===== config.mk =====
export PLATFORM = ihp-sg13g2
export DESIGN_NAME = typed_stage_fifo
export DESIGN_NICKNAME = d
export VERILOG_FILES = /design/src/rtl/typed_stage_pkg.sv /design/src/rtl/typed_stage_mem.sv /design/src/rtl/typed_stage_fifo.sv
export SDC_FILE = /design/constraint.sdc
export NUM_CORES = 1
export LEC_CHECK = 0
export ABC_AREA = 1
export CAP_MARGIN = 25
export CORE_MARGIN = 22
export CORE_UTILIZATION = 45
export CTS_CLUSTER_SIZE = 5
export DETAILED_ROUTE_END_ITERATION = 10
export DONT_BUFFER_PORTS = 1
export GPL_ROUTABILITY_DRIVEN = 0
export SETUP_SLACK_MARGIN = 0.1
export SLEW_MARGIN = 25
export SYNTH_ARGS = -nofsm -noshare
export SYNTH_HDL_FRONTEND = slang
export SYNTH_SLANG_ARGS = --single-unit

===== constraint.sdc =====
create_clock -name clk -period 1.2 [get_ports clk]
set_input_delay 0.24 -clock clk [delete_from_list [all_inputs] [get_ports clk]]
set_output_delay 0.24 -clock clk [all_outputs]
set_load 0.05 [all_outputs]

===== src/rtl/typed_stage_pkg.sv =====
// rtl/typed_stage_pkg.sv - shared types, defaults and width helper for typed_stage_fifo
package typed_stage_pkg;

  typedef logic [7:0] byte_payload_t;

  localparam int DEFAULT_DEPTH = 4;

  // Pointer width never collapses to zero bits, even for tiny depths.
  function automatic int clog2_min1(input int n);
    int w;
    w = $clog2(n);
    return (w < 1) ? 1 : w;
  endfunction

endpackage


===== src/rtl/typed_stage_mem.sv =====
// rtl/typed_stage_mem.sv - PAYLOAD_T storage array, sync write port, async read port
module typed_stage_mem
  import typed_stage_pkg::*;
#(
  parameter type PAYLOAD_T = byte_payload_t,
  parameter int  DEPTH     = DEFAULT_DEPTH
) (
  input  logic                         clk,
  input  logic                         we,
  input  logic [clog2_min1(DEPTH)-1:0] waddr,
  input  PAYLOAD_T                     wdata,
  input  logic [clog2_min1(DEPTH)-1:0] raddr,
  output PAYLOAD_T                     rdata
);

  PAYLOAD_T mem [DEPTH];

  always_ff @(posedge clk) begin
    if (we) begin
      mem[waddr] <= wdata;
    end
  end

  assign rdata = mem[raddr];

endmodule


===== src/rtl/typed_stage_fifo.sv =====
// rtl/typed_stage_fifo.sv - type-parameterized valid/ready FIFO stage; optional hwm port via TYPED_STAGE_FIFO_HWM_EN
module typed_stage_fifo
  import typed_stage_pkg::*;
#(
  parameter type PAYLOAD_T = byte_payload_t,
  parameter int  DEPTH     = DEFAULT_DEPTH
) (
  input  logic                   clk,
  input  logic                   rst,
  input  logic                   in_valid,
  output logic                   in_ready,
  input  PAYLOAD_T               in_data,
  output logic                   out_valid,
  input  logic                   out_ready,
  output PAYLOAD_T               out_data,
  output logic [$clog2(DEPTH):0] count
`ifdef TYPED_STAGE_FIFO_HWM_EN
  ,
  output logic [$clog2(DEPTH):0] hwm
`endif
);

  localparam int PW = clog2_min1(DEPTH);
  localparam int CW = $clog2(DEPTH) + 1;
  localparam logic [CW-1:0] FULL_COUNT = CW'(DEPTH);

  logic [PW-1:0] wr_ptr;
  logic [PW-1:0] rd_ptr;
  logic [CW-1:0] count_next;
  logic          push;
  logic          pop;
  PAYLOAD_T      head_data;

  // Handshakes derive from registered count only, so there is no in->out path.
  assign in_ready  = !rst && (count != FULL_COUNT);
  assign out_valid = !rst && (count != '0);
  assign push      = in_valid && in_ready;
  assign pop       = out_valid && out_ready;
  assign out_data  = out_valid ? head_data : PAYLOAD_T'(0);

  always_comb begin
    count_next = count;
    if (push && !pop) begin
      count_next = count + CW'(1);
    end else if (pop && !push) begin
      count_next = count - CW'(1);
    end
  end

  // DEPTH is a power of two, so natural pointer overflow is the modulo wrap.
  always_ff @(posedge clk) begin
    if (rst) begin
      wr_ptr <= '0;
      rd_ptr <= '0;
      count  <= '0;
    end else begin
      if (push) begin
        wr_ptr <= wr_ptr + PW'(1);
      end
      if (pop) begin
        rd_ptr <= rd_ptr + PW'(1);
      end
      count <= count_next;
    end
  end

`ifdef TYPED_STAGE_FIFO_HWM_EN
  always_ff @(posedge clk) begin
    if (rst) begin
      hwm <= '0;
    end else if (count_next > hwm) begin
      hwm <= count_next;
    end
  end
`endif

  typed_stage_mem #(
    .PAYLOAD_T (PAYLOAD_T),
    .DEPTH     (DEPTH)
  ) u_mem (
    .clk   (clk),
    .we    (push),
    .waddr (wr_ptr),
    .wdata (in_data),
    .raddr (rd_ptr),
    .rdata (head_data)
  );

endmodule


==> summary.txt, run 1 <==
Run status - complete, no violations
Leak - 216 nW
Total die area - 17900 um2
Cell at the root of the clock tree - sg13g2_buf_4
DIE HEIGHT - 134 um
Hold worst-path end - count[0]
Later-pin clock latency in the skew report - 0.23 ns
Stage delay of the slowest cell on the critical path - 0.19 ns
DRC violation total after the first TritonRoute iteration - 92
Fin Clk Skew - 0.00500 ns
Class of the most critical hold timing path - in2reg
Total routed wire length on the Metal2 layer - 3.69 mm
Max-fanout violation count - 0
Number of cells on the critical path - 6
Horizontal die dimension - 134 um
Number of unique standard cell types used by synthesis - 20
Global routing usage on Metal4 - 0%
Metal3 Resource Use GR - 7.91%
Netlist Area Pre-Place - 3620 um2
CTS buffer count - 9
Number of iterations in the first detailed-routing pass - 4
Reg-to-reg startpoint - count[0]
Wire length on Metal3 - 2.78 mm
Clock transition at path regs - 0.05 ns
Synth top area share - 55.5%
Total global routing overflow - 0
F_max - 0.864 GHz
Post-synth top area cell - sg13g2_dfrbpq_1
Crit path DAT - 0.92 ns
Detail Route Antenna Nets - 0
Number of buffer cells added on primary ports - 0
Crit. End Element - primary output
Startpoint type of the worst setup path - flip-flop
Hold_sp - rst
Most common cell after layout, fill and taps aside - sg13g2_tiehi
Number of endpoints failing setup at the final stage - 0
Number of H-tree levels - 3
Number of tap cells added at floorplan - 0
Global-route wire length before repair - 9.93 mm
Number of sinks driven by the clock tree - 41
Final Cycle Share - 96.4%
Vias - 1670
Warning count from the yosys run - 1
Syn Inst Count - 234
Top fanout value on the critical path - 6
Amount of wire on Metal4 after detailed routing - 103 um
Part of the Yosys area used for sequential elements - 55.5%
GRT Metal2 Usage - 13.2%
Clock tree from TritonCTS - done
Share of layout cells above drive strength 1 - 23.5%
Worst EP required - 0.96 ns
Placeable core area - 7760 um2
Worst Slack Setup Final - 0.0427 ns
Worst setup slack before clock tree synthesis - 0.0932 ns
P&R area growth vs syn - 32.0%
Crit path kind - reg2out
Max transition margin - 89.6%
Max Slew Vio Count - 0
Final Hold Viols - 0
Max-cap violation count - 0
Via density per instance - 5.15
Worst path buffer plus inverter count - 2
Worst Tran Pin Value - 0.261 ns
Critical-path top delay cell - sg13g2_dfrbpq_2
# diodes - 0
Synth top area cells - sg13g2_dfrbpq_1 (56%), sg13g2_o21ai_1 (10%), sg13g2_nand2_1 (8.6%)
Number of filler instances in the final layout - 412
Dominant delay contributor by cell family on the critical path - simple AND/OR/NAND/NOR gates
Commonest non-fill, non-tap cells in the layout - sg13g2_tiehi (41), sg13g2_o21ai_1 (40), sg13g2_nand2_1 (38)
Worst hold stages - 1
Global-route usage over all layers - 5.11%
Main synth FF type - sg13g2_dfrbpq_1
Worst reg2reg setup slack - 0.08 ns
Pin count of the biggest net entering global routing - 9
Routed wirelength normalized by instance count - 20.3 um
Buffer depth of the longest clock path - 2
Number of top-level pins - 25
Number of global-route vias before repair - 1720
Number of antenna violations at the first check in global routing - 0
Total negative setup slack - 0 ns
Total power per unit cell area - 815 nW/um2
Setup repair after global routing missed its margin - yes
Worst reg-to-reg path cell count - 8
End of the worst register-to-register path - u_mem.mem[3][7]
WL final - 6.57 mm
Most used routing layer in global routing - Metal2
Number of cell rows - 23
Worst hold slack after final layout - 0.0647 ns
Initial standard-cell utilization of the core - 46.6%
DRC viols - 0
Tmin final - 1.16 ns
Final Net Count - 331
Critical Path, Cell by Cell - nor2_2 > nand2_2 > nand2_2 > buf_8 > a21oi_2 > buf_8
Detailed placement HPWL - 4.54 mm
Average instance area after synthesis - 15.5 um2
Post-synthesis register bit count - 41
Number of buffers inserted by hold repair at cts - 0
Worst VDD drop - 0.00720 V
## flip-flops by register name (all words and copies together), names as in the netlist, named ones only
| register | cells |
|---|---|
| u_mem.mem | 32 |
| count | 3 |
| rd_ptr | 2 |
| wr_ptr | 2 |
## power breakdown
group          total (mW)  internal, mW  switching (mW)
registers            2.30          2.21          0.0855
logic               0.969         0.438           0.530
clock network       0.623         0.293           0.329
total                3.89          2.95           0.945
## worst max-delay path by stage
stage               from               to  slack, ns
5_1_grt         count[0]      out_data[3]      -0.04
4_1_cts        flip-flop      out_data[5]       0.04
6_report        count[0]      out_data[1]       0.04
3_3_place_gp         rst  u_mem.mem[0][0]       0.10
3_5_place_dp         rst  u_mem.mem[0][6]       0.09
2_1_floorplan   count[0]  u_mem.mem[3][0]       0.11
## worst reg2reg max path, stage delays in order (launching register included)
cell	delay, ns
sg13g2_dfrbpq_2	0.20
sg13g2_nor2_2	0.05
sg13g2_nand2_2	0.04
sg13g2_nand3_1	0.17
sg13g2_nor2_2	0.13
sg13g2_buf_2	0.11
sg13g2_nand2_2	0.11
sg13g2_buf_8	0.12
sg13g2_o21ai_1	0.07
## logic make-up after synthesis
| logic type | count (synthesis) | synth area share, % |
|---|---|---|
| other | 1 | 0.201 |
| buffers and inverters | 37 | 7.33 |
| flip-flops | 41 | 55.5 |
| AND/OR/NAND/NOR | 97 | 22.2 |
| AO/OA/AOI/OAI | 57 | 14.3 |
| XOR/XNOR | 1 | 0.401 |
## Yosys cell counts, drive strengths merged (3+ instances only)
library cell  count
nand3            16
nor3              5
dfrbpq           41
buf              10
nand2b           18
a21oi            17
o21ai            40
nor2b             3
inv              27
nor2              7
nand2            47
## final cells by class
type	count	area, um2	area share [%]
Multi-Input combinational cell	155	1430	30.0
Timing Repair Buffer	44	688	14.4
Inverter	27	171	3.57
Clock inverter	7	38.1	0.798
Tie cell	41	298	6.23
Clock buffer	9	131	2.74
Sequential cell	41	2020	42.3
## layer usage
| layer | part of all wire (%) | vias up |
|---|---|---|
| Metal1 | - | 919 |
| Metal5 | 0 | - |
| Metal3 | 42 | 16 |
| Metal4 | 1.6 | 0 |
| Metal2 | 56 | 735 |
## timing repair
action,4_1_cts,5_1_grt
setup buffers,3,12
gates resized for setup,20,32
setup endpoints to repair,12,42
pin swaps,3,15
hold endpoints to repair,0,0
## stage by stage
stage / total power, mW / utilization, % / instances / instance area, um2
global route: 4.06 / 61.5 / 324 / 4770
floorplan: 2.86 / - / 274 / 3960
detailed placement: 3.13 / 54.3 / 293 / 4220
global placement: 3.12 / 54.3 / 293 / 4220
CTS: 3.81 / 58.0 / 312 / 4510
finish: 3.89 / 61.5 / 324 / 4770
Power figures use the tool's default switching activity.
==> run 2, diff against run 1 <==
SYNTH_HIERARCHICAL = 1   (was unset)
==> run 2 against run 1 <==
Effect of this change: largest cell class is now multi-input combinational cells; the run now ends with setup timing unresolved; critical path type unchanged; hold slack got worse by 0.0041 ns; final cell count increased by 18%; register-to-register slack got worse by 0.03 ns; total power increased by 9.1%; clock-buffer cell count increased by 6; largest power group unchanged; highest routed layer unchanged.
==> summary.txt, run 2 <==
Clock transition at path regs - 0.05 ns (about the same)
Part of the Yosys area used for sequential elements - 48.3% (-7.3 points)
Number of cells on the critical path - 7 (+1)
Combinational share of power - 31.4% (+6.5 points)
Critical-path top delay cell - sg13g2_dfrbpq_2
Fraction of power consumed by the clock network - 15.6% (-0.4 points)
WL final - 7.90 mm (+20%)
Total die area - 19000 um2 (+6.3%)
Net load switching power - 1.09 mW (+15%)
Warning count from the yosys run - 4 (+3)
Global-route usage over all layers - 5.64% (+0.52 points)
Area after detailed placement - 4410 um2 (+4.6%)
Worst hold slack after final layout - 0.0606 ns (-0.00408 ns)
Most frequent cells after synthesis - sg13g2_nand2_1 (141), sg13g2_dfrbpq_1 (39), sg13g2_nor2b_1 (28)
DIE HEIGHT - 138 um (+3.1%)
CTS buffer count - 9 (unchanged)
Dominant delay contributor by cell family on the critical path - simple AND/OR/NAND/NOR gates
Final design instance area without fill - 5240 um2 (+9.7%)
Class of the most critical hold timing path - in2reg
Number of antenna violations at the first check in global routing - 0 (unchanged)
Flip-flop count of the largest register, all copies and words added - 32 (unchanged)
Post-synth top area cell - sg13g2_dfrbpq_1
Final Net Count - 390 (+18%)
Share of total power in sequential cells - 53.0% (-6.1 points)
Worst hold stages - 1 (unchanged)
Buffer depth of the longest clock path - 2 (unchanged)
Number of H-tree levels - 3 (unchanged)
Number of endpoints failing setup at the final stage - 8 (+8)
Most Frequent Cell on Critical Path - sg13g2_nor2b_2
Cell at the root of the clock tree - sg13g2_buf_4
Routed wirelength normalized by instance count - 20.6 um (+1.7%)
Crit path DAT - 1.01 ns (+0.09 ns)
Most common cell after layout, fill and taps aside - sg13g2_nand2_1
Startpoint type of the worst setup path - flip-flop
Worst reg-to-reg path cell count - 11 (+3)
Syn Inst Count - 286 (+22%)
Utilization after layout - 61.7% (+0.17 points)
Detail Route Antenna Nets - 0 (unchanged)
Commonest non-fill, non-tap cells in the layout - sg13g2_nand2_1 (104), sg13g2_nand2_2 (39), sg13g2_tiehi (39)
Final Hold Viols - 0 (unchanged)
Register containing the most flip-flops in the final layout - u_mem/mem
Worst Tran Pin Value - 0.257 ns (-0.00342 ns)
Main synth FF type - sg13g2_dfrbpq_1
Netlist Area Pre-Place - 3960 um2 (+9.4%)
Worst VDD drop - 0.00650 V (-9.8%)
Synth top area cells - sg13g2_dfrbpq_1 (48%), sg13g2_nand2_1 (26%), sg13g2_nor2b_1 (6.4%)
Sw Ratio - 25.6% (+1.3 points)
Stage delay of the slowest cell on the critical path - 0.24 ns (+0.05 ns)
Crit path kind - reg2out
Number of top-level pins - 25 (unchanged)
Max transition margin - 89.7% (+0.14 points)
# diodes - 0 (unchanged)
Number of global-route vias before repair - 1870 (+8.7%)
Final Cycle Share - 104% (+7.5 points)
Worst path buffer plus inverter count - 3 (+1)
Top Registers - u_mem/mem x32, count x3
Average instance area after synthesis - 13.8 um2 (-10%)
Fin Clk Skew - 0.00592 ns (+0.000924 ns)
Leak - 236 nW (+9.3%)
Crit. End Element - primary output
Max Slew Vio Count - 0 (unchanged)
Horizontal die dimension - 138 um (+3.1%)
Design internal power - 3.16 mW (+7.2%)
Total global routing overflow - 0 (unchanged)
Post-synthesis register bit count - 39 (-4.9%)
Vias - 1948 (+17%)
Placeable core area - 8490 um2 (+9.4%)
Initial standard-cell utilization of the core - 46.6% (about the same)
Number of buffer cells added on primary ports - 0 (unchanged)
Number of sinks driven by the clock tree - 39 (-4.9%)
Top fanout value on the critical path - 8 (+2)
DRC violation total after the first TritonRoute iteration - 110 (+20%)
Clock tree from TritonCTS - done
DRC viols - 0 (unchanged)
Count leader, synth - sg13g2_nand2_1
Number of cell rows - 24 (+4.3%)
Violated checks - setup timing
Total power per unit cell area - 811 nW/um2 (-0.54%)
Run status - complete, but fails checks
F_max - 0.802 GHz (-7.2%)
Detailed placement HPWL - 5.47 mm (+21%)
Max-cap violation count - 0 (unchanged)
Global-route wire length before repair - 12.0 mm (+21%)
Worst Slack Setup Final - -0.0467 ns (-0.0895 ns)
Total negative setup slack - -0.257 ns (-0.257 ns)
Later-pin clock latency in the skew report - 0.23 ns (about the same)
Tmin final - 1.25 ns (+0.0895 ns)
P&R area growth vs syn - 32.3%
Max-fanout violation count - 0 (unchanged)
Via density per instance - 5.09 (-1.3%)
Setup repair after global routing missed its margin - yes
Worst EP required - 0.96 ns (about the same)
Synth top area share - 48.3% (-7.3 points)
Critical Path, Cell by Cell - inv_8 > buf_1 > nand2_2 > nor2b_2 > nor2_2 > nor2b_2 > buf_8
Pin count of the biggest net entering global routing - 9 (unchanged)
Number of tap cells added at floorplan - 0 (unchanged)
Number of iterations in the first detailed-routing pass - 4 (unchanged)
Number of unique standard cell types used by synthesis - 21 (+5.0%)
Share of layout cells above drive strength 1 - 28.7% (+5.3 points)
[run 2: cell type report]
cell class / instances / area [um2]
Tie cell: 39 / 283
Sequential cell: 39 / 1920
Clock inverter: 1 / 5.44
Timing Repair Buffer: 55 / 791
Clock buffer: 15 / 174
Inverter: 11 / 99.8
Multi-Input combinational cell: 223 / 1960
Fill cell: 465 / 3260
[run 2: stage by stage]
| stage | cells | setup WS, ns | total power [mW] |
|---|---|---|---|
| final | 383 | -0.0467 | 4.24 |
| after global placement | 342 | 0.0887 | 3.14 |
| after CTS | 363 | -0.0492 | 3.96 |
| after detailed placement | 342 | 0.0684 | 3.16 |
| after floorplan | 323 | 0.0347 | 2.92 |
| after global routing | 383 | -0.0992 | 4.43 |
[run 2: cells by family (layout without fill, tap and decap cells)]
logic type | count (synthesis) | count (layout) | synth area share [%]
xor+xnor | 1 | 1 | 0.367
flops | 39 | 39 | 48.3
simple gates | 219 | 219 | 43.6
buf+inv | 22 | 82 | 6.69
other cells | 2 | 39 | 0.367
compound gates | 3 | 3 | 0.688
[run 2: what timing repair did]
| item | CTS | global route |
|---|---|---|
| pin swaps | 5 | 27 |
| setup buffers | 5 | 20 |
| hold buffers | 0 | 0 |
| setup endpoints to repair | 9 | 45 |
| cloned | 0 | 0 |
| resized for setup | 27 | 66 |
[run 2: path summary, 6_finish.rpt]
path                                       from              end  slack (ns)
worst max-delay path                  rd_ptr[0]      out_data[7]       -0.05
worst min-delay path                        rst         count[1]        0.06
worst min register to register  u_mem/mem[0][6]  u_mem/mem[0][6]        0.30
worst max register to register         count[1]         count[2]        0.05
[run 2: power groups by stage]
stage | Clock, mW | Sequential, mW | Combinational (mW)
final | 0.662 | 2.25 | 1.33
after global routing | 0.721 | 2.27 | 1.45
after CTS | 0.673 | 2.23 | 1.06
after floorplan | 0 | 2.26 | 0.658
after global placement | 0 | 2.24 | 0.904
after detailed placement | 0 | 2.25 | 0.917
[run 2: per-layer routing]
layer / global-route usage (%) / wire [um]
Metal5: 0 / 0
Metal4: 0 / 204
Metal3: 8.34 / 3230
Metal2: 15.1 / 4470
[run 2: worst reg2reg max path, delay by kind of cell (launching register included)]
family / cells / stage delay, ns
simple gates: 7 / 0.58
flops: 1 / 0.19
buf+inv: 4 / 0.28
==> run 3, diff against run 2 <==
CELL_PAD_IN_SITES_DETAIL_PLACEMENT = 0   (was unset)
CELL_PAD_IN_SITES_GLOBAL_PLACEMENT = 1   (was unset)
PLACE_DENSITY_LB_ADDON = 0.1   (was unset)
==> run 3 against run 2 <==
Effect of this change: the run still ends with setup timing unresolved; routed wire length rose by 3.4%; non-clock buffer count fell by 3; register-to-register slack improved by 0.02 ns; clock power is 2% higher; global-route usage rose by 0.23 points; critical path depth unchanged; combinational power shrank 5%; hold slack got worse by 0.0073 ns; sequential power hardly changed; final area up 0.66%; largest cell class unchanged; largest power group unchanged; highest routed layer unchanged.
==> summary.txt, run 3 (synthesis results as in run 2) <==
Setup repair after global routing missed its margin - yes
Reg-to-reg startpoint - count[0]
Critical Path, Cell by Cell - buf_2 > nand2_1 > nand2_1 > nor2b_1 > nor2_1 > nor2b_2 > buf_8
Worst EP required - 0.96 ns (about the same)
Number of tap cells added at floorplan - 0 (unchanged)
Placeable core area - 8490 um2 (unchanged)
Number of endpoints failing setup at the final stage - 8 (unchanged)
Worst setup slack before clock tree synthesis - 0.0342 ns (-0.0342 ns)
Max-cap violation count - 0 (unchanged)
Combinational share of power - 30.0% (-1.4 points)
P&R area growth vs syn - 33.2%
GRT Metal2 Usage - 14.8% (-0.24 points)
Hold_sp - rst
Later-pin clock latency in the skew report - 0.24 ns (about the same)
Number of antenna violations at the first check in global routing - 0 (unchanged)
Critical-path top delay cell - sg13g2_dfrbpq_2
CTS buffer count - 9 (unchanged)
Via density per instance - 5.10 (+0.32%)
Crit path DAT - 1.05 ns (+0.04 ns)
Number of cell rows - 24 (unchanged)
Most Frequent Cell on Critical Path - sg13g2_nand2_1
Cell at the root of the clock tree - sg13g2_buf_4
Number of top-level pins - 25 (unchanged)
Number of global-route vias before repair - 1911 (+2.2%)
Final std cells w/o fill - 380 (-0.78%)
Design internal power - 3.12 mW (-1.2%)
Initial standard-cell utilization of the core - 46.6% (unchanged)
Critical path startpoint - rd_ptr[0]
Fin Clk Skew - 0.00867 ns (+0.00275 ns)
Horizontal die dimension - 138 um (unchanged)
Fraction of power consumed by the clock network - 16.1% (+0.5 points)
Detailed placement HPWL - 5.70 mm (+4.1%)
Cell count after placement - 347 (+1.5%)
Final Cycle Share - 108% (+3.9 points)
Max Slew Vio Count - 0 (unchanged)
Final Net Count - 387 (-0.77%)
Most common cell after layout, fill and taps aside - sg13g2_nand2_1
Tmin final - 1.29 ns (+0.0463 ns)
Final design instance area without fill - 5270 um2 (+0.66%)
DIE HEIGHT - 138 um (unchanged)
Number of sinks driven by the clock tree - 39 (unchanged)
Flip-flop count of the largest register, all copies and words added - 32 (unchanged)
Run status - complete, but fails checks
# diodes - 0 (unchanged)
Max-fanout violation count - 0 (unchanged)
Leak - 235 nW (-0.50%)
Commonest non-fill, non-tap cells in the layout - sg13g2_nand2_1 (86), sg13g2_nand2_2 (57), sg13g2_tiehi (39)
Violated checks - setup timing
Total die area - 19000 um2 (unchanged)
Share of total power in sequential cells - 53.9% (+0.9 points)
Worst VDD drop - 0.00561 V (-14%)
Crit path kind - reg2out
Total power per unit cell area - 797 nW/um2 (-1.7%)
Metal3 Resource Use GR - 9.31% (+0.97 points)
Buffer depth of the longest clock path - 2 (unchanged)
Max transition margin - 89.7% (about the same)
Global routing usage on Metal4 - 0% (unchanged)
Startpoint type of the worst setup path - flip-flop
Share of layout cells above drive strength 1 - 33.9% (+5.2 points)
Number of iterations in the first detailed-routing pass - 4 (unchanged)
Pin count of the biggest net entering global routing - 9 (unchanged)
Detail Route Antenna Nets - 0 (unchanged)
Routed wirelength normalized by instance count - 21.5 um (+4.2%)
Global-route usage over all layers - 5.86% (+0.23 points)
Crit. End Element - primary output
Class of the most critical hold timing path - in2reg
Worst Tran Pin Value - 0.258 ns (+0.000204 ns)
Number of buffers inserted by hold repair at cts - 0 (unchanged)
Global-route wire length before repair - 12.1 mm (+0.78%)
Register containing the most flip-flops in the final layout - u_mem/mem
Net load switching power - 1.08 mW (-0.57%)
Sw Ratio - 25.7% (+0.12 points)
Top Registers - u_mem/mem x32, count x3
DRC viols - 0 (unchanged)
F_max - 0.773 GHz (-3.6%)
Vias - 1939 (-0.46%)
Most used routing layer in global routing - Metal2
WL final - 8.17 mm (+3.4%)
Number of buffer cells added on primary ports - 0 (unchanged)
Clock transition at path regs - 0.05 ns (about the same)
Top fanout value on the critical path - 5 (-3)
Stage delay of the slowest cell on the critical path - 0.27 ns (+0.03 ns)
Final Hold Viols - 0 (unchanged)
Clock tree from TritonCTS - done
Area after detailed placement - 4460 um2 (+1.1%)
Utilization after layout - 62.1% (+0.41 points)
Total global routing overflow - 0 (unchanged)
Worst Slack Setup Final - -0.0930 ns (-0.0463 ns)
DRC violation total after the first TritonRoute iteration - 71 (-35%)
Number of H-tree levels - 3 (unchanged)
-- run 3: worst paths after layout --
check,end,slack (ns),cells past startpoint
setup / recovery,out_data[6],-0.09,7
hold / removal,count[1],0.05,1
setup reg to reg,u_mem/mem[2][6],0.07,10
hold reg to reg,u_mem/mem[0][3],0.29,2
-- run 3: layout make-up --
cell class	count	area, um2
Fill cell	461	3220
Multi-Input combinational cell	223	2030
Sequential cell	39	1920
Timing Repair Buffer	52	775
Tie cell	39	283
Clock buffer	15	174
Inverter	11	90.7
Clock inverter	1	5.44
-- run 3: what timing repair did --
| item | 4_1_cts | 5_1_grt |
|---|---|---|
| endpoints found under the hold margin | 0 | 0 |
| pin swaps | 6 | 20 |
| gates cloned | 0 | 0 |
| resized for setup | 30 | 78 |
| setup buffers | 5 | 12 |
| endpoints found under the setup margin | 10 | 44 |
-- run 3: through the flow --
stage	setup TNS (ns)	hold slack (ns)	power, mW
6_report	-0.613	0.0533	4.20
5_1_grt	-1.89	0.0260	4.40
4_1_cts	-0.645	0.0475	4.01
3_5_place_dp	0	0.279	3.18
3_3_place_gp	0	0.276	3.16
2_1_floorplan	0	0.266	2.92
-- run 3: power by group through the flow --
| stage | Sequential, mW | Combinational [mW] | Clock, mW |
|---|---|---|---|
| 3_3_place_gp | 2.25 | 0.913 | 0 |
| 6_report | 2.26 | 1.26 | 0.677 |
| 3_5_place_dp | 2.25 | 0.924 | 0 |
| 4_1_cts | 2.24 | 1.08 | 0.686 |
| 5_1_grt | 2.28 | 1.37 | 0.749 |
| 2_1_floorplan | 2.26 | 0.658 | 0 |
-- run 3: routing by layer --
layer	routed length (um)	vias up
Metal1	-	1059
Metal2	4370	826
Metal3	3470	54
Metal4	328	0
Metal5	0	-
-- run 3: critical path, delay by kind of cell (launching register included) --
family        cells  cell delay [ns]
simple gates      5             0.31
flops             1             0.27
buf+inv           2             0.23
